<file path="src/rtl/pll_reset_sequencer.sv">
// pll_reset_sequencer
//
// Purpose:
//   Turns the PLL lock flag into the design-wide synchronous reset and a ready
//   status. Runs on the reference clock, which keeps running while the PLL is
//   unlocked. The flow is: synchronise lock, wait for a stable lock, hold reset
//   a little longer, then release. If lock never arrives within the timeout,
//   a PLL reset pulse is issued and the wait starts again. Lock-loss and
//   timeout events are counted (saturating) for debug LEDs/UART.
//
// Ports:
//   clk            in   1      reference clock
//   resetn         in   1      synchronous active-low reset
//   pll_locked     in   1      PLL lock flag, asynchronous to clk
//   pll_rst        out  1      active-high PLL reset request
//   sys_rst_n      out  1      synchronous active-low reset for downstream logic
//   ready          out  1      high while in RUN
//   lock_loss_cnt  out  CNT_W  saturating count of RUN -> lock-lost events
//   timeout_cnt    out  CNT_W  saturating count of lock timeouts
//   state          out  3      current state encoding
module pll_reset_sequencer #(
    parameter int SYNC_STAGES    = 2,
    parameter int STABLE_CYCLES  = 1024,
    parameter int HOLD_CYCLES    = 16,
    parameter int LOCK_TIMEOUT   = 2500000,
    parameter int PLL_RST_CYCLES = 25,
    parameter int CNT_W          = 8
) (
    input  logic             clk,
    input  logic             resetn,
    input  logic             pll_locked,
    output logic             pll_rst,
    output logic             sys_rst_n,
    output logic             ready,
    output logic [CNT_W-1:0] lock_loss_cnt,
    output logic [CNT_W-1:0] timeout_cnt,
    output logic [2:0]       state
);

    // The shared dwell counter only has to reach (largest count - 1).
    localparam int MAX_SH  = (STABLE_CYCLES > HOLD_CYCLES) ? STABLE_CYCLES : HOLD_CYCLES;
    localparam int MAX_TP  = (LOCK_TIMEOUT > PLL_RST_CYCLES) ? LOCK_TIMEOUT : PLL_RST_CYCLES;
    localparam int MAX_CNT = (MAX_SH > MAX_TP) ? MAX_SH : MAX_TP;
    localparam int CW      = (MAX_CNT > 1) ? $clog2(MAX_CNT) : 1;

    localparam logic [CW-1:0]    STABLE_LAST  = CW'(STABLE_CYCLES - 1);
    localparam logic [CW-1:0]    HOLD_LAST    = CW'(HOLD_CYCLES - 1);
    localparam logic [CW-1:0]    TIMEOUT_LAST = CW'(LOCK_TIMEOUT - 1);
    localparam logic [CW-1:0]    PLLRST_LAST  = CW'(PLL_RST_CYCLES - 1);
    localparam logic [CNT_W-1:0] EVT_MAX      = {CNT_W{1'b1}};

    typedef enum logic [2:0] {
        WAIT_LOCK = 3'd0,
        STABLE    = 3'd1,
        HOLD      = 3'd2,
        RUN       = 3'd3,
        PLL_RST   = 3'd4
    } state_t;

    state_t                 state_q;
    state_t                 state_d;
    logic [CW-1:0]          cnt_q;
    logic [CW-1:0]          cnt_d;
    logic [SYNC_STAGES-1:0] sync_q;
    logic                   lk_s;
    logic                   loss_evt;
    logic                   timeout_evt;

    assign lk_s  = sync_q[SYNC_STAGES-1];
    assign state = state_q;

    // Next-state decision. Any lock drop before RUN is treated as a glitch and
    // simply restarts the wait; only a drop while in RUN counts as a lock loss.
    // The dwell counter restarts on every state change and freezes in RUN,
    // where it has no meaning. Undefined encodings fall back to WAIT_LOCK.
    always_comb begin
        state_d     = state_q;
        loss_evt    = 1'b0;
        timeout_evt = 1'b0;
        case (state_q)
            WAIT_LOCK: begin
                if (lk_s) begin
                    state_d = STABLE;
                end else if (cnt_q == TIMEOUT_LAST) begin
                    state_d     = PLL_RST;
                    timeout_evt = 1'b1;
                end
            end
            STABLE: begin
                if (!lk_s) begin
                    state_d = WAIT_LOCK;
                end else if (cnt_q == STABLE_LAST) begin
                    state_d = HOLD;
                end
            end
            HOLD: begin
                if (!lk_s) begin
                    state_d = WAIT_LOCK;
                end else if (cnt_q == HOLD_LAST) begin
                    state_d = RUN;
                end
            end
            RUN: begin
                if (!lk_s) begin
                    state_d  = WAIT_LOCK;
                    loss_evt = 1'b1;
                end
            end
            PLL_RST: begin
                if (cnt_q == PLLRST_LAST) begin
                    state_d = WAIT_LOCK;
                end
            end
            default: begin
                state_d = WAIT_LOCK;
            end
        endcase

        if (state_d != state_q) begin
            cnt_d = '0;
        end else if (state_q == RUN) begin
            cnt_d = cnt_q;
        end else begin
            cnt_d = cnt_q + CW'(1);
        end
    end

    // State, synchroniser and counters. The outputs are registered from the
    // next state so they change on the same edge as state and cannot glitch.
    always_ff @(posedge clk) begin
        if (!resetn) begin
            sync_q        <= '0;
            state_q       <= WAIT_LOCK;
            cnt_q         <= '0;
            sys_rst_n     <= 1'b0;
            ready         <= 1'b0;
            pll_rst       <= 1'b0;
            lock_loss_cnt <= '0;
            timeout_cnt   <= '0;
        end else begin
            sync_q    <= {sync_q[SYNC_STAGES-2:0], pll_locked};
            state_q   <= state_d;
            cnt_q     <= cnt_d;
            sys_rst_n <= (state_d == RUN);
            ready     <= (state_d == RUN);
            pll_rst   <= (state_d == PLL_RST);
            if (loss_evt && (lock_loss_cnt != EVT_MAX)) begin
                lock_loss_cnt <= lock_loss_cnt + CNT_W'(1);
            end
            if (timeout_evt && (timeout_cnt != EVT_MAX)) begin
                timeout_cnt <= timeout_cnt + CNT_W'(1);
            end
        end
    end

endmodule

</file>
<file path="config.mk">
export PLATFORM = ihp-sg13g2
export DESIGN_NAME = pll_reset_sequencer
export DESIGN_NICKNAME = d
export VERILOG_FILES = /design/src/rtl/pll_reset_sequencer.sv
export SDC_FILE = /design/constraint.sdc
export NUM_CORES = 1
export LEC_CHECK = 0
export ABC_AREA = 1
export BUFFER_PORTS_ARGS = -buffer_cell sg13g2_buf_2
export CAP_MARGIN = 20
export CORE_ASPECT_RATIO = 0.9
export CORE_MARGIN = 24
export CORE_UTILIZATION = 52
export DETAILED_ROUTE_END_ITERATION = 10
export GPL_TIMING_DRIVEN = 1
export PLACE_DENSITY = 0.85
export SLEW_MARGIN = 20
export SYNTH_ARGS = -nofsm -noshare
export SYNTH_HDL_FRONTEND = slang
export SYNTH_SLANG_ARGS = --single-unit
</file>
<file path="constraint.sdc">
create_clock -name clk -period 1.5 [get_ports clk]
set_input_delay 0.075 -clock clk [delete_from_list [all_inputs] [get_ports clk]]
set_output_delay 0.075 -clock clk [all_outputs]
set_load 0.005 [all_outputs]
</file>
==> flow_summary.toml, run 1 <==
[die]
coreArea_sq_um = 7430
die_w_microns = 142
tapCellCount = 0
num_rows = 21
io_pins = 25
die_h_microns = 132
die_area_sq_um = 18700
initial_core_util = 0.552

[pwr]
p_sw_frac = 0.145
seq_power_share = 0.738
power_density_nw_per_um2 = 390
p_leak_nw = 150
p_clk_frac = 0.226
power.internal_w = 0.00185
switchingPower_w = 0.000313
comb_power_share = 0.036
ir_drop_mv = 3.42

[sta]
hold_viol_final = 0
min_period_ns = 1.62
fin_tns_setup_ns = -1.91
setup_ws_ns = -0.120
setup_violations = 27
max_freq_ghz = 0.617
worst_slew_pin_slew_ns = 0.227
finalCritPeriodShare = 1.08
holdWs_ns = 0.0208
finClkSkew_ns = 0.00914
slew_headroom = 0.909
slew_violations = 0
rsz0062_at_grt = "yes"
drv_fanout = 0

[place]
portBuffers = 24
hpwl_microns = 5510
globalplace.congestion = 0.493

[setup_path]
crit_path_max_incr_delay_ns = 0.19
cp-end-kind = "flop"
critical-path-slowest-cell = "dfrbpq_2"
critPathKind = "reg2reg"
worst-path-max-fanout = 8
crit_required_ns = 1.60
path_cells = "nor2b_2 > buf_1 > nand2_2 > inv_1 > nand3_1 > nor4_2 > nand2b_1 > nand2_1 > o21ai_1 > nand2b_1 > nand3_1 > nand2_1 > nand2_2 > buf_8 > nor3_1"
cp-start-kind = "flop"
arrival_ns = 1.72

[synth]
avgSynthCellArea_sq_um = 14.2
synth_seq_cells = 44
synth.distinct_cells = 20
synth_ff_type = "dfrbpq_1"
syn-instance-count = 288
yosys_warnings = 1
syn-cell-area_sq_um = 4100
synth-seq-area-share = 0.526

[routing]
drc_errors = 0
final_antenna_net_count = 0
via_count = 2137
dr.pass1.iters = 5
drt-wirelength-per-cell_microns = 18.4
viasPerCell = 5.06
drt-initial-drc-count = 136
routed_wl_microns = 7760

[cts]
clockRootBuffer = "buf_4"
cts.path.max_buffers = 2
cts_tree = "built"
cts_buffers = 9
clk_latency_ns = 0.23
cts_sinks = 44
cts.clk_slew.worst_paths_ns = 0.04
htreeDepth = 3

[grt]
grt_usage = 0.0546
grt_pass1_wl_microns = 11800
grt_overflow = 0
first_global_vias = 2084
grt_max_degree = 9
antenna_found_initial = 0

[outcome]
violations = "negative setup slack"
status = "finished with violations"

[finish]
antenna_cells = 0
nNetsFinal = 423
area_growth_pct = 35.4
most-common-layout-cells = "inv_1 (49), buf_1 (49), nor2_1 (45)"
layout-drive-gt1-share = 0.249

[flow_run]
drv_cap = 0

[worst_hold_path]
hp-class = "in2reg"
## final cells by class
| class | instances | area, sq um |
|---|---|---|
| timing repair buffer | 84 | 724 |
| clock inverter | 4 | 21.8 |
| tie | 44 | 319 |
| sequential | 44 | 2160 |
| inverter | 50 | 288 |
| fill | 321 | 1880 |
| multi-input combinational | 187 | 1910 |
| clock buffer | 9 | 131 |
## per-stage QoR
stage          utilization  cells  cell area (sq um)  power [W]  setup slack [ns]
6_report             0.747    422               5550    0.00216            -0.120
5_1_grt              0.747    422               5550    0.00223            -0.242
4_1_cts              0.688    410               5110    0.00215           -0.0152
3_5_place_dp         0.660    391               4900    0.00167           -0.0575
3_3_place_gp         0.660    391               4900    0.00167          0.000824
2_1_floorplan            -    331               4410    0.00165           0.00143
## synthesized netlist by cell type, types with 2 or more instances
| master | instances | area, sq um |
|---|---|---|
| nand2_2 | 2 | 21.8 |
| buf_1 | 6 | 43.5 |
| nor3_1 | 39 | 354 |
| nor2b_2 | 2 | 25.4 |
| dfrbpq_1 | 44 | 2160 |
| inv_1 | 49 | 267 |
| a21oi_1 | 11 | 99.8 |
| nand3_1 | 15 | 136 |
| nand2b_1 | 4 | 36.3 |
| nor4_1 | 10 | 109 |
| o21ai_1 | 3 | 27.2 |
| nor2_2 | 2 | 21.8 |
| nor2_1 | 54 | 392 |
| nand4_1 | 5 | 54.4 |
| nand2_1 | 28 | 203 |
| nor2b_1 | 8 | 72.6 |
| nor3_2 | 3 | 49.0 |
## routing by layer
metal	part of all wire	wire, microns	vias up	GRT usage
Metal1	-	-	1184	-
Metal3	0.37	2900	48	0.0783
Metal4	0.033	258	0	0
Metal2	0.59	4600	905	0.148
Metal5	0	0	-	0
## flip-flops by register name, summed over array words and instances (netlist names)
register,count
ready,1
sync_q,2
timeout_cnt,8
cnt_q,22
state,2
lock_loss_cnt,8
pll_rst,1
## power by group through the flow
stage,sequential [W],clock (W),combinational [W]
floorplan,0.00162,0,0.0000352
global placement,0.00162,0,0.0000514
detailed placement,0.00162,0,0.0000533
CTS,0.00160,0.000503,0.0000562
global route,0.00160,0.000549,0.0000856
finish,0.00160,0.000489,0.0000777
## cells by family (layout without fill, tap and decap cells)
kind of cell              Yosys count  in the layout  synth area share
DFF                                44             44             0.526
AOI/OAI and AO/OA                  14             14            0.0310
and+or+nand+nor                   172            172             0.360
buffers and inverters              56            147            0.0783
other                               1             44           0.00177
xor gates and xnor gates            1              1           0.00354
## worst max-delay path: cells and delay by family, from the launching register on
kind / cells / cell delay [ns]
AOI/OAI and AO/OA: 1 / 0.06
DFF: 1 / 0.19
buffers and inverters: 3 / 0.26
and+or+nand+nor: 11 / 0.97
## repair_timing
| item | CTS | global route |
|---|---|---|
| hold buffers | 1 | 0 |
| pin swaps | 2 | 5 |
| resized for setup | 4 | 61 |
| endpoints found under the hold margin | 1 | 0 |
| setup buffers | 5 | 12 |
| endpoints found under the setup margin | 20 | 30 |
## final timing paths
kind                  start   endpoint  slack (ns)  cells past startpoint
hold reg to reg   sync_q[0]  sync_q[1]        0.26                      2
hold / removal       resetn  sync_q[0]        0.02                      3
setup reg to reg   cnt_q[2]  cnt_q[20]       -0.12                     15
setup / recovery   cnt_q[2]  cnt_q[20]       -0.12                     15
Power figures use the tool's default switching activity.
==> run 2: changes to the inputs <==
--- a/config.mk
+++ b/config.mk
@@ -10,10 +10,10 @@
 export CAP_MARGIN = 20
 export CORE_ASPECT_RATIO = 0.9
 export CORE_MARGIN = 24
-export CORE_UTILIZATION = 52
+export CORE_UTILIZATION = 24
 export DETAILED_ROUTE_END_ITERATION = 10
 export GPL_TIMING_DRIVEN = 1
-export PLACE_DENSITY = 0.85
+export PLACE_DENSITY = 0.49
 export SLEW_MARGIN = 20
 export SYNTH_ARGS = -nofsm -noshare
 export SYNTH_HDL_FRONTEND = slang
==> run 2 against run 1 <==
  * The run still ends with negative setup slack unresolved
  * Critical path depth is 1 lower
  * Sequential share of layout area rose by 1.8 points
  * Critical endpoint is now cnt_q[17]
  * Total power rose by 0.50%
  * Clock-buffer cell count did not move
==> flow_summary.toml, run 2 (same netlist as run 1, synthesis figures left out) <==
[die]
initial_core_util = 0.246
die_h_microns = 172
io_pins = 25
die_area_sq_um = 32000
coreArea_sq_um = 16700
die_w_microns = 186
tapCellCount = 0
num_rows = 32

[finish]
top_register = "cnt_q"
antenna_cells = 0
postLayoutCoreUtil = 0.319
largest_reg_flops = 22
fill_cells = 1146
most-common-layout-cells = "inv_1 (53), nor2_1 (53), buf_1 (48)"
layout-drive-gt1-share = 0.151
nNetsFinal = 418
top_regs = "cnt_q x22, lock_loss_cnt x8, timeout_cnt x8"
area_growth_pct = 29.6

[routing]
drt-initial-drc-count = 48
viasPerCell = 4.88
final_antenna_net_count = 0
routed_wl_microns = 7480
wl_metal3_microns = 3340
top_layer = "Metal4"
via_count = 2037
drc_errors = 0
dr.pass1.iters = 4
wl_metal4_microns = 42
metal2Wirelength_microns = 4100
drt-wirelength-per-cell_microns = 17.9

[setup_path]
reg2reg_depth = 14
worst-path-max-fanout = 7
r2r_end = "cnt_q[17]"
r2r_start = "cnt_q[2]"
critPathKind = "reg2reg"
cp-end-kind = "flop"
r2r_setup_slack_ns = -0.02
crit_required_ns = 1.60
crit_path_start = "cnt_q[2]"
critPathCapture = "cnt_q[17]"
arrival_ns = 1.63
cp-start-kind = "flop"

[pwr]
power.internal_w = 0.00185
power_density_nw_per_um2 = 409
power_w = 0.00217
p_sw_frac = 0.148
ir_drop_mv = 2.82
seq_power_share = 0.734
p_clk_frac = 0.232
switchingPower_w = 0.000323
comb_power_share = 0.033
p_leak_nw = 721

[grt]
antenna_found_initial = 0
grt_pass1_wl_microns = 11700
grt_max_degree = 9
first_global_vias = 2083
grt_overflow = 0
grt_usage = 0.0327

[cts]
cts_tree = "built"
cts.path.max_buffers = 2
cts.clk_slew.worst_paths_ns = 0.05
clk_latency_ns = 0.23
htreeDepth = 3
clockRootBuffer = "buf_4"
cts_buffers = 9
cts_sinks = 44

[sta]
finalCritPeriodShare = 1.01
rsz0062_at_grt = "yes"
holdWs_ns = 0.262
setup_violations = 5
slew_violations = 0
worst_slew_pin_slew_ns = 0.234
slew_headroom = 0.907
setup_ws_ns = -0.0223
finClkSkew_ns = 0.00584
hold_viol_final = 0
min_period_ns = 1.52
drv_fanout = 0
max_freq_ghz = 0.657

[place]
portBuffers = 24
hpwl_microns = 5940
globalplace.congestion = 0.437

[flow_run]
drv_cap = 0

[outcome]
violations = "negative setup slack"
status = "finished with violations"

[worst_hold_path]
hp-class = "reg2reg"
-- run 2: cell count changes in the layout (fill, tap and decap cells not counted), moves of 3 or more --
cell    before  now
nor3_1      14   33
nor3_2      28    9
nor2_1      45   53
nor2_2      11    3
buf_2       31   24
inv_1       49   53
inv_2        3    0
nor4_1       5    8
nor4_2       5    2
-- run 2: what timing repair did --
action	4_1_cts	5_1_grt
hold buffers	3	0
setup endpoints to repair	20	27
gates resized for setup	8	14
setup buffers	3	5
pin swaps	0	3
endpoints found under the hold margin	2	0
-- run 2: final cells by class --
| cell class | instances | area, sq um | area share |
|---|---|---|---|
| Sequential cell | 44 | 2160 | 0.407 |
| Multi-Input combinational cell | 187 | 1700 | 0.321 |
| Timing Repair Buffer | 79 | 700 | 0.132 |
| Tie cell | 44 | 319 | 0.0601 |
| Inverter | 50 | 278 | 0.0522 |
| Clock buffer | 9 | 131 | 0.0246 |
| Clock inverter | 4 | 21.8 | 0.00410 |
-- run 2: how the worst min path moves through the flow --
stage	from	end	slack, ns	cells past startpoint
after floorplan	resetn	sync_q[0]	0.15	2
after global placement	pll_locked	sync_q[0]	0.22	3
after detailed placement	pll_locked	sync_q[0]	0.23	3
after CTS	sync_q[0]	sync_q[1]	0.26	2
after global routing	sync_q[0]	sync_q[1]	0.28	2
final	sync_q[0]	sync_q[1]	0.26	2
-- run 2: power groups by stage --
stage / clock network (W) / logic, W / registers [W]
finish: 0.000505 / 0.0000728 / 0.00160
global route: 0.000582 / 0.0000819 / 0.00159
CTS: 0.000539 / 0.0000622 / 0.00159
detailed placement: 0 / 0.0000542 / 0.00162
global placement: 0 / 0.0000532 / 0.00162
floorplan: 0 / 0.0000352 / 0.00162
-- run 2: through the flow --
| stage | setup TNS (ns) | std cells | area, sq um | setup WS, ns |
|---|---|---|---|---|
| 2_1_floorplan | 0 | 331 | 4410 | 0.00143 |
| 3_3_place_gp | 0 | 393 | 4910 | 0.000367 |
| 3_5_place_dp | -0.498 | 393 | 4910 | -0.0488 |
| 4_1_cts | -0.0102 | 412 | 5180 | -0.00908 |
| 5_1_grt | -2.25 | 417 | 5310 | -0.146 |
| 6_report | -0.0414 | 417 | 5310 | -0.0223 |
-- run 2: worst max-delay path: stages (launching register included) --
cell      delay (ns)
dfrbpq_1        0.19
nor2b_2         0.13
nand2_1         0.07
inv_1           0.04
nand3_1         0.08
nor4_2          0.11
nand2b_1        0.10
nand2_1         0.05
o21ai_1         0.07
nand2b_1        0.07
nand3_1         0.09
nand2_1         0.06
nand2_2         0.12
buf_8           0.12
nor3_1          0.09
-- run 2: routing by layer --
metal	track usage	vias up
Metal2	0.0760	850
Metal4	0	0
Metal3	0.0567	12
Metal5	0	-
Metal1	-	1175
